[src/rtl/sync_serial_sub8_pkg.sv]
// Shared definitions for the bit-serial subtractor: default width and FSM states.
package sync_serial_sub8_pkg;

    localparam int WIDTH_DEFAULT = 8;

    typedef enum logic {
        S_IDLE  = 1'b0,
        S_SHIFT = 1'b1
    } state_t;

endpackage

[src/rtl/sync_serial_sub8_full_sub1.sv]
// Combinational 1-bit full subtractor: d = a - b - bin, with borrow-out.
module full_sub1 (
    input  logic a_i,
    input  logic b_i,
    input  logic bin_i,
    output logic d_o,
    output logic bout_o
);

    assign d_o    = a_i ^ b_i ^ bin_i;
    assign bout_o = (~a_i & b_i) | (~(a_i ^ b_i) & bin_i);

endmodule

[src/rtl/sync_serial_sub8.sv]
// Bit-serial subtractor D = A - B - Bin, one bit per clock, LSB first.
// A start/done handshake brackets each operation; results hold until the next done.
import sync_serial_sub8_pkg::*;

module sync_serial_sub8 #(
    parameter int WIDTH = WIDTH_DEFAULT
) (
    input  logic             clk,
    input  logic             rst_n,
    input  logic             start,
    input  logic [WIDTH-1:0] A,
    input  logic [WIDTH-1:0] B,
    input  logic             Bin,
    output logic             busy,
    output logic             done,
    output logic [WIDTH-1:0] D,
    output logic             Bout,
    output logic             V
);

    localparam int CW = (WIDTH > 1) ? $clog2(WIDTH) : 1;
    localparam logic [CW-1:0] LAST = CW'(WIDTH - 1);

    state_t             state_q, state_d;
    logic [CW-1:0]      cnt_q, cnt_d;
    logic [WIDTH-1:0]   aSh_q, aSh_d;
    logic [WIDTH-1:0]   bSh_q, bSh_d;
    logic [WIDTH-2:0]   res_q, res_d;
    logic               br_q, br_d;
    logic [WIDTH-1:0]   diff_q, diff_d;
    logic               bout_q, bout_d;
    logic               ovf_q, ovf_d;
    logic               done_q, done_d;

    logic               bitD;
    logic               bitBout;
    logic [WIDTH-1:0]   shifted;

    full_sub1 u_bit (
        .a_i    (aSh_q[0]),
        .b_i    (bSh_q[0]),
        .bin_i  (br_q),
        .d_o    (bitD),
        .bout_o (bitBout)
    );

    // The result register is one bit short: the final bit goes straight into D.
    assign shifted = {bitD, res_q};

    always_comb begin
        state_d = state_q;
        cnt_d   = cnt_q;
        aSh_d   = aSh_q;
        bSh_d   = bSh_q;
        res_d   = res_q;
        br_d    = br_q;
        diff_d  = diff_q;
        bout_d  = bout_q;
        ovf_d   = ovf_q;
        done_d  = 1'b0;

        case (state_q)
            S_IDLE: begin
                if (start) begin
                    aSh_d   = A;
                    bSh_d   = B;
                    br_d    = Bin;
                    res_d   = '0;
                    cnt_d   = '0;
                    state_d = S_SHIFT;
                end
            end
            S_SHIFT: begin
                aSh_d = aSh_q >> 1;
                bSh_d = bSh_q >> 1;
                br_d  = bitBout;
                res_d = shifted[WIDTH-1:1];
                cnt_d = cnt_q + CW'(1);
                if (cnt_q == LAST) begin
                    // At the last bit the operand LSBs are the original sign bits.
                    diff_d  = shifted;
                    bout_d  = bitBout;
                    ovf_d   = (aSh_q[0] != bSh_q[0]) && (bitD != aSh_q[0]);
                    done_d  = 1'b1;
                    state_d = S_IDLE;
                end
            end
            default: state_d = S_IDLE;
        endcase
    end

    always_ff @(posedge clk or negedge rst_n) begin
        if (!rst_n) begin
            state_q <= S_IDLE;
            cnt_q   <= '0;
            aSh_q   <= '0;
            bSh_q   <= '0;
            res_q   <= '0;
            br_q    <= 1'b0;
            diff_q  <= '0;
            bout_q  <= 1'b0;
            ovf_q   <= 1'b0;
            done_q  <= 1'b0;
        end else begin
            state_q <= state_d;
            cnt_q   <= cnt_d;
            aSh_q   <= aSh_d;
            bSh_q   <= bSh_d;
            res_q   <= res_d;
            br_q    <= br_d;
            diff_q  <= diff_d;
            bout_q  <= bout_d;
            ovf_q   <= ovf_d;
            done_q  <= done_d;
        end
    end

    assign busy = (state_q == S_SHIFT);
    assign done = done_q;
    assign D    = diff_q;
    assign Bout = bout_q;
    assign V    = ovf_q;

endmodule

[config.mk]
export PLATFORM = ihp-sg13g2
export DESIGN_NAME = sync_serial_sub8
export DESIGN_NICKNAME = d
export VERILOG_FILES = /design/src/rtl/sync_serial_sub8_pkg.sv /design/src/rtl/sync_serial_sub8_full_sub1.sv /design/src/rtl/sync_serial_sub8.sv
export SDC_FILE = /design/constraint.sdc
export NUM_CORES = 1
export LEC_CHECK = 0
export BUFFER_PORTS_ARGS = -buffer_cell sg13g2_buf_2
export CAP_MARGIN = 10
export CORE_MARGIN = 22
export CORE_UTILIZATION = 55
export CTS_CLUSTER_DIAMETER = 50
export DETAILED_ROUTE_END_ITERATION = 8
export GPL_ROUTABILITY_DRIVEN = 0
export GPL_TIMING_DRIVEN = 0
export PLACE_DENSITY = 0.81
export SYNTH_ARGS = -nofsm -noshare
export SYNTH_HDL_FRONTEND = slang
export SYNTH_SLANG_ARGS = --single-unit
[constraint.sdc]
create_clock -name clk -period 1.3 [get_ports clk]
set_clock_uncertainty 0.15 [all_clocks]
set_input_delay 0.26 -clock clk [delete_from_list [all_inputs] [get_ports clk]]
set_output_delay 0.26 -clock clk [all_outputs]
set_load 0.02 [all_outputs]
==> impl_metrics.json, run 1 <==
{
  "rows": 19,
  "startpoint_type": "input pin",
  "worstSetupPathType": "in -> reg",
  "cts_root_buf": "buf_4",
  "synth_top_area_share_pct": 61.2,
  "r2r_setup_slack_ps": 150,
  "coreArea_um2": 5380,
  "synth_nets": 189,
  "cp_num_buf_inv": 5,
  "hold_viol": 0,
  "cp.arrival_ps": 1110,
  "postSynthCellCount": 169,
  "synth-seq-area-share_pct": 61.2,
  "die_height_um": 119,
  "outcome": "finished, final reports clean",
  "drv_fanout": 0,
  "seq_power_share_pct": 62.5,
  "drv_cap": 0,
  "taps": 0,
  "synth_area_per_cell_um2": 18.5,
  "place_area_um2": 3510,
  "power_density_nw_per_um2": 1090,
  "maxSlewViolCount": 0,
  "clockPowerShare_pct": 12.6,
  "cp.required_ps": 1240,
  "fmax_mhz": 852,
  "htree_levels": 3,
  "antenna_cells": 0,
  "finalPower_mw": 3.98,
  "cts_sinks": 39,
  "antenna_found_initial": 0,
  "post_drt_wl_per_cell_um": 24.6,
  "start_util_pct": 58.1,
  "clk_path_buf_depth": 2,
  "ys_warn_count": 1,
  "comb_power_share_pct": 24.9,
  "postRouteAntennaNets": 0,
  "area_delta_synth_final_pct": 17.2,
  "max-slew-margin-rel_pct": 90.5,
  "endpoint_kind": "register",
  "ir_drop_v": 0.00932,
  "critical_path.reg2reg.startpoint": "busy$_DFF_PN0_",
  "p_int_mw": 3.01,
  "r2r_end": "bSh_q[6]$_DFFE_PN0P_",
  "wirelength_um": 5550,
  "netlist_area_um2": 3120,
  "layoutNonFillerInstCount": 226,
  "p_sw_mw": 0.974,
  "power_leakage_nw": 131,
  "whs_path_depth": 3,
  "period_share_pct": 90.2,
  "min_to": "aSh_q[7]$_DFFE_PN0P_",
  "register_area_um2": 1910,
  "cts_tree": "done",
  "worst_slew_pin_slew_ps": 239,
  "nets": 247,
  "drt-vias-per-instance": 6.08,
  "grt_max_degree": 9,
  "netlist_top_cells_area": "dfrbpq_1 (61%), o21ai_1 (7.8%), nand2_1 (7.7%)",
  "ys_ff_latch": 39,
  "finish.instance_area_um2": 3660,
  "drtIter0Drc": 57,
  "rsz0062_at_grt": "false",
  "min_period_ps": 1170,
  "setup_viol": 0,
  "worstPathCellList": "buf_2 > inv_2 > buf_1 > buf_2 > buf_1 > a21oi_1 > o21ai_1",
  "cpPeakStageDelay_ps": 180,
  "filler_cell_count": 246,
  "p_sw_share_pct": 24.4,
  "dp_cells": 215,
  "cts_hold_repair.buffers": 0,
  "clock_latency_ps": 220,
  "synth_flop_cell": "dfrbpq_1",
  "hold_start": "A[7]",
  "synth_top_cell_by_area": "dfrbpq_1",
  "hp-class": "in -> reg",
  "crit_fanout": 8,
  "synth.distinct_cells": 20,
  "num_vias": 1375,
  "ios": 32,
  "die-area_um2": 14200,
  "place_hpwl_um": 4330,
  "slowest_stage": "buf_1",
  "numCtsBuffers": 9,
  "drt-pass1-iter-count": 4,
  "worstRegToRegCells": 6,
  "critPathTopFamily": "buffers and inverters",
  "drc": 0,
  "grtUsageTotal_pct": 5.71,
  "cts.clk_slew.worst_paths_ps": 40,
  "grt-ovfl-total": 0,
  "io_buffers": 30,
  "grt_pass1_vias": 1415,
  "grt_pass1_wl_um": 8810,
  "die_x_um": 119,
  "multi_input_area_um2": 1100,
  "drive_gt1_share_pct": 21.2
}
-- worst max-delay path by stage --
| stage | from | endpoint | slack (ps) | cells past startpoint |
|---|---|---|---|---|
| global route | start | aSh_q[4]$_DFFE_PN0P_ | 50 | 7 |
| floorplan | busy$_DFF_PN0_ | D[2]$_DFFE_PN0P_ | 280 | 3 |
| finish | start | bSh_q[6]$_DFFE_PN0P_ | 130 | 7 |
| CTS | busy$_DFF_PN0_ | bSh_q[6]$_DFFE_PN0P_ | 30 | 6 |
| global placement | rst_n | V$_DFFE_PN0P_ | 200 | 1 |
| detailed placement | start | bSh_q[6]$_DFFE_PN0P_ | -80 | 7 |
-- worst min-delay path, stage by stage --
cell and delay, ps:
buf_2 60, nand2_1 40, a21oi_1 50
-- cell type report --
type                    count  area share, %
plain buffers              10           2.28
clock buffers               9           3.57
clock inverters             1          0.149
inverters                   5          0.793
multi-input cells         115           30.1
flip-flops and latches     39           52.2
repair buffers             47           11.0
-- cell usage after synthesis, drive strengths merged (2+ instances only) --
cell type / count
nor2b: 3
a22oi: 2
and2: 14
inv: 5
mux2: 10
buf: 10
xnor2: 3
a21oi: 16
o21ai: 27
nor2: 2
nand2: 33
dfrbpq: 39
nand3: 2
-- state kept, by name (all words and copies together) (netlist names) --
register and flops:
done 1, cnt_q 3, D 8, aSh_q 8
br_q 1, V 1, res_q 7, bSh_q 8
Bout 1, busy 1
-- kinds of logic (layout without fill, tap and decap cells) --
family	after synthesis	after routing	share of synthesized area [%]
mux	10	10	5.92
flops	39	39	61.2
buf+inv	15	72	3.60
xor+xnor	4	4	1.86
compound gates	45	45	13.2
simple gates	56	56	14.3
-- per-stage QoR --
step	TNS, ps	hold WS [ps]	worst slack (ps)	utilization [%]
finish	0	65.9	127	68.1
floorplan	0	113	281	-
detailed placement	-488	128	-81.1	65.3
global route	0	61.6	53.9	68.1
CTS	0	64.4	32.4	68.0
global placement	0	120	198	63.2
-- power by group through the flow --
stage               Clock, mW  Sequential [mW]  Combinational, mW
floorplan                   0             2.54              0.569
global placement            0             2.49              0.893
detailed placement          0             2.52              0.979
CTS                     0.518             2.50              0.990
global route            0.556             2.54               1.10
finish                  0.502             2.49              0.991
-- routing by layer --
layer,track usage [%],vias to the layer above,wire [um]
Metal1,-,716,-
Metal2,15.2,633,3050
Metal3,8.53,26,2420
Metal4,0,0,76
Metal5,0,-,0
-- cell usage in the layout, fill, tap and decap left out --
| cell type | n |
|---|---|
| nand4_1 | 1 |
| dfrbpq_1 | 39 |
| o21ai_1 | 27 |
| nand2_1 | 33 |
| mux2_2 | 2 |
| nor2_1 | 2 |
| inv_1 | 5 |
| buf_4 | 10 |
| mux2_1 | 8 |
| nand3_1 | 2 |
| nor2b_1 | 3 |
| xnor2_1 | 3 |
| a21oi_1 | 16 |
| and2_1 | 14 |
| buf_2 | 35 |
| buf_1 | 21 |
| nand2b_1 | 1 |
| a22oi_1 | 2 |
| xor2_1 | 1 |
| inv_2 | 1 |
-- repair_timing --
action / 4_1_cts / 5_1_grt
setup buffers: 1 / 0
pin swaps: 1 / 0
setup endpoints to repair: 3 / 11
gates resized for setup: 0 / 3
Power figures use the tool's default switching activity.
==> run 2: changes to the inputs <==
Settings changed: PLACE_DENSITY 0.81 to not set, PLACE_DENSITY_LB_ADDON set to 0.08, SETUP_SLACK_MARGIN set to 0.2.
==> impl_metrics.json, run 2 (synthesis results as in run 1) <==
{
  "outcome": "finished, final reports clean",
  "area_delta_synth_final_pct": 19.0,
  "cts_hold_repair.buffers": 0,
  "drt-vias-per-instance": 5.93,
  "drt-pass1-iter-count": 4,
  "period_share_pct": 79.3,
  "hold_viol": 0,
  "wirelength_um": 5650,
  "drv_fanout": 0,
  "wl_metal2_um": 3060,
  "cts_tree": "done",
  "cp_num_cells": 6,
  "htree_levels": 3,
  "clock_latency_ps": 220,
  "numCtsBuffers": 9,
  "drv_cap": 0,
  "place_area_um2": 3520,
  "setup_viol": 0,
  "antenna_cells": 0,
  "maxSlewViolCount": 0,
  "die_x_um": 119,
  "place_hpwl_um": 4380,
  "hp-class": "in -> reg",
  "worstRegToRegCells": 6,
  "drc": 0,
  "power_leakage_nw": 124,
  "finish.instance_area_um2": 3720,
  "layoutNonFillerInstCount": 229,
  "ir_drop_v": 0.0131,
  "dp_cells": 216,
  "die-area_um2": 14200,
  "nets": 250,
  "whs_path_depth": 3,
  "cts_root_buf": "buf_4",
  "cts.clk_slew.worst_paths_ps": 40,
  "cp.required_ps": 1240,
  "worstSetupPathType": "reg -> reg",
  "filler_cell_count": 260,
  "power_density_nw_per_um2": 1090,
  "clk_path_buf_depth": 2,
  "grt-ovfl-total": 0,
  "r2r_setup_slack_ps": 270,
  "taps": 0,
  "cp_num_buf_inv": 4,
  "post_drt_wl_per_cell_um": 24.7,
  "antenna_found_initial": 0,
  "wl_metal3_um": 2470,
  "rsz0062_at_grt": "true",
  "grt_pass1_vias": 1417,
  "min_period_ps": 1030,
  "startpoint_type": "register",
  "cts_sinks": 39,
  "fin_tns_setup_ps": 0,
  "fmax_mhz": 971,
  "final_cell_mix": "dfrbpq_1 (37), buf_2 (36), nand2_1 (33)",
  "max-slew-margin-rel_pct": 90.3,
  "worst_slew_pin_slew_ps": 243,
  "num_vias": 1359,
  "ios": 32,
  "drive_gt1_share_pct": 24.0,
  "coreArea_um2": 5380,
  "cpPeakStageDelay_ps": 210,
  "wl_metal4_um": 115,
  "final_common_cell": "dfrbpq_1",
  "grt_pass1_wl_um": 9060,
  "rows": 19,
  "drtIter0Drc": 72,
  "grtUsageTotal_pct": 5.94,
  "crit_fanout": 8,
  "die_height_um": 119,
  "start_util_pct": 58.1,
  "slowest_stage": "dfrbpq_2",
  "critPathTopFamily": "buffers and inverters",
  "io_buffers": 30,
  "endpoint_kind": "register",
  "postRouteAntennaNets": 0,
  "worstPathCellList": "buf_1 > buf_4 > buf_2 > buf_4 > nand2_1 > o21ai_1",
  "grt_max_degree": 9,
  "path_common_cell": "buf_4",
  "cp.arrival_ps": 970
}
## run 2: cell type report
cell class                 count  area, um2  area share (%)
clock buffer                   9        131            3.51
buffer                        10       85.3            2.29
inverter                       5       29.0           0.781
clock inverter                 1       5.44           0.146
timing repair buffer          50        452            12.2
sequential                    39       1910            51.5
multi-input combinational    115       1100            29.6
## run 2: power by group
part | total (mW) | internal (mW) | switching [mW]
clock | 0.506 | 0.256 | 0.250
combinational | 1.03 | 0.498 | 0.532
sequential | 2.50 | 2.30 | 0.203
total | 4.04 | 3.05 | 0.985
## run 2: metal layers
| metal | vias up | global-route usage (%) | part of all wire, % |
|---|---|---|---|
| Metal5 | - | 0 | 0 |
| Metal4 | 0 | 0 | 2.0 |
| Metal3 | 24 | 8.83 | 44 |
| Metal2 | 616 | 15.8 | 54 |
| Metal1 | 719 | - | - |
## run 2: what timing repair did
| action | in CTS | in global routing |
|---|---|---|
| setup buffers | 1 | 2 |
| resized for setup | 7 | 7 |
| setup endpoints to repair | 21 | 24 |
| pin swaps | 1 | 1 |
| cloned | 0 | 0 |
## run 2: final timing paths
| path | start | endpoint |
|---|---|---|
| hold reg to reg | V$_DFFE_PN0P_ | V$_DFFE_PN0P_ |
| min in group asynchronous | rst_n | res_q[1]$_DFFE_PN0P_ |
| setup reg to reg | busy$_DFF_PN0_ | bSh_q[4]$_DFFE_PN0P_ |
| hold / removal | B[7] | bSh_q[7]$_DFFE_PN0P_ |
| setup / recovery | busy$_DFF_PN0_ | bSh_q[4]$_DFFE_PN0P_ |
| max in group asynchronous | rst_n | D[0]$_DFFE_PN0P_ |
## run 2: metrics by stage
stage / hold WS (ps) / util, % / worst slack [ps] / total power [mW]
6_report: 70.4 / 69.1 / 270 / 4.04
5_1_grt: 58.1 / 69.1 / 191 / 4.25
4_1_cts: 64.6 / 68.5 / 207 / 4.04
3_5_place_dp: 131 / 65.5 / -90.3 / 3.50
3_3_place_gp: 120 / 63.2 / 188 / 3.39
2_1_floorplan: 113 / - / 281 / 3.11
## run 2: worst reg2reg max path: stages (launching register included)
cell and delay [ps]:
dfrbpq_2 210, buf_1 100, buf_4 130, buf_2 100
buf_4 120, nand2_1 60, o21ai_1 50
==> run 3: changes to the inputs <==
Clock period 1.3 ns to 1 ns, I/O delays scaled along.
==> impl_metrics.json, run 3 (synthesis results as in run 1) <==
{
  "outcome": "complete, but fails checks",
  "violations": "negative setup slack",
  "ios": 32,
  "taps": 0,
  "place_hpwl_um": 4290,
  "die_height_um": 119,
  "die_x_um": 119,
  "fin_tns_setup_ps": -86.8,
  "area_delta_synth_final_pct": 55.0,
  "hold_viol": 0,
  "post_drt_wl_per_cell_um": 33.7,
  "nets": 278,
  "worstPathCellList": "nand4_1 > buf_4 > buf_16 > mux2_1",
  "dp_cells": 215,
  "endpoint_kind": "register",
  "drv_cap": 0,
  "topRoutingLayerUsed": "Metal5",
  "r2r_setup_slack_ps": -30,
  "cts_root_buf": "buf_4",
  "cts_tree": "done",
  "slowest_stage": "dfrbpq_2",
  "r2r_end": "D[4]$_DFFE_PN0P_",
  "drive_gt1_share_pct": 40.6,
  "fmax_mhz": 973,
  "wl_metal3_um": 3260,
  "wirelength_um": 8810,
  "layout_setup_ws_ps": -28.0,
  "rows": 19,
  "grtUsageTotal_pct": 6.61,
  "grt_pass1_wl_um": 10100,
  "drtIter0Drc": 76,
  "setup_viol": 7,
  "filler_cell_count": 130,
  "antenna_cells": 0,
  "period_share_pct": 103,
  "rsz0062_at_grt": "true",
  "postRouteAntennaNets": 0,
  "grt_pass1_vias": 1503,
  "worstRegToRegCells": 4,
  "worstSetupPathType": "reg -> reg",
  "drt-pass1-iter-count": 4,
  "final_common_cell": "buf_1",
  "cp-startpoint": "busy$_DFF_PN0_",
  "wl_metal4_um": 571,
  "num_vias": 1671,
  "antenna_found_initial": 0,
  "drc": 0,
  "crit_end": "D[4]$_DFFE_PN0P_",
  "grt_max_degree": 9,
  "cts_sinks": 39,
  "grt-ovfl-total": 0,
  "cp.required_ps": 960,
  "htree_levels": 3,
  "worst_slew_pin_slew_ps": 247,
  "critical_path.reg2reg.startpoint": "busy$_DFF_PN0_",
  "crit_fanout": 8,
  "layoutNonFillerInstCount": 261,
  "min_period_ps": 1030,
  "drt-vias-per-instance": 6.40,
  "final_cell_mix": "buf_1 (31), o21ai_1 (27), buf_2 (24)",
  "cpPeakStageDelay_ps": 220,
  "hp-class": "in -> reg",
  "max-slew-margin-rel_pct": 90.1,
  "startpoint_type": "register",
  "die-area_um2": 14200,
  "cts.clk_slew.worst_paths_ps": 50,
  "power_density_nw_per_um2": 1490,
  "io_buffers": 30,
  "maxSlewViolCount": 0,
  "drv_fanout": 0,
  "coreArea_um2": 5380,
  "numCtsBuffers": 9,
  "ir_drop_v": 0.0196,
  "power_leakage_nw": 94.4,
  "cp.arrival_ps": 980,
  "clock_latency_ps": 230,
  "clk_path_buf_depth": 2,
  "start_util_pct": 58.1,
  "wl_metal2_um": 4940
}
[run 3: where the power goes]
part,switching [mW],internal [mW],total (mW)
clock,0.403,0.379,0.782
combinational,1.16,1.88,3.05
sequential,0.348,3.03,3.38
[run 3: worst max-delay path: cells and delay by family, from the launching register on]
| family | cells | cell delay [ps] |
|---|---|---|
| DFF | 1 | 220 |
| muxes | 1 | 140 |
| buffers and inverters | 2 | 220 |
| and+or+nand+nor | 1 | 180 |
[run 3: through the flow]
stage | utilization (%) | total power, mW | hold WS [ps] | setup WS (ps) | instance area [um2]
floorplan | - | 4.12 | 113 | 18.5 | 3230
global placement | 65.0 | 4.49 | 123 | -61.3 | 3500
detailed placement | 67.2 | 4.61 | 131 | -268 | 3610
CTS | 79.3 | 6.00 | 6.66 | 40.0 | 4260
global route | 90.0 | 7.46 | 42.9 | -75.0 | 4840
finish | 90.0 | 7.21 | 55.0 | -28.0 | 4840
[run 3: how the worst min path moves through the flow]
stage	to	slack [ps]	start	depth (start not counted)
2_1_floorplan	bSh_q[3]$_DFFE_PN0P_	110	bSh_q[4]$_DFFE_PN0P_	2
3_3_place_gp	V$_DFFE_PN0P_	120	V$_DFFE_PN0P_	2
3_5_place_dp	bSh_q[2]$_DFFE_PN0P_	130	bSh_q[3]$_DFFE_PN0P_	2
4_1_cts	bSh_q[7]$_DFFE_PN0P_	7	B[7]	3
5_1_grt	res_q[2]$_DFFE_PN0P_	40	start	3
6_report	res_q[2]$_DFFE_PN0P_	60	start	3
[run 3: what timing repair did]
action / in CTS / in global routing
hold endpoints to repair: 1 / 1
pin swaps: 2 / 13
setup endpoints to repair: 66 / 50
gates resized for setup: 53 / 45
hold buffers: 1 / 1
setup buffers: 20 / 10
[run 3: area by class of cell]
cell class	count	area (um2)	share of cell area, %
plain buffers	10	314	6.48
clock buffers	13	160	3.30
clock inverters	1	5.44	0.112
inverters	5	47.2	0.974
multi-input cells	115	1170	24.1
flip-flops and latches	39	1940	40.1
repair buffers	78	1210	25.0
[run 3: per-layer routing]
layer	up-vias	track usage (%)
Metal3	72	9.39
Metal5	-	0
Metal1	783	-
Metal2	812	18.2
Metal4	4	0
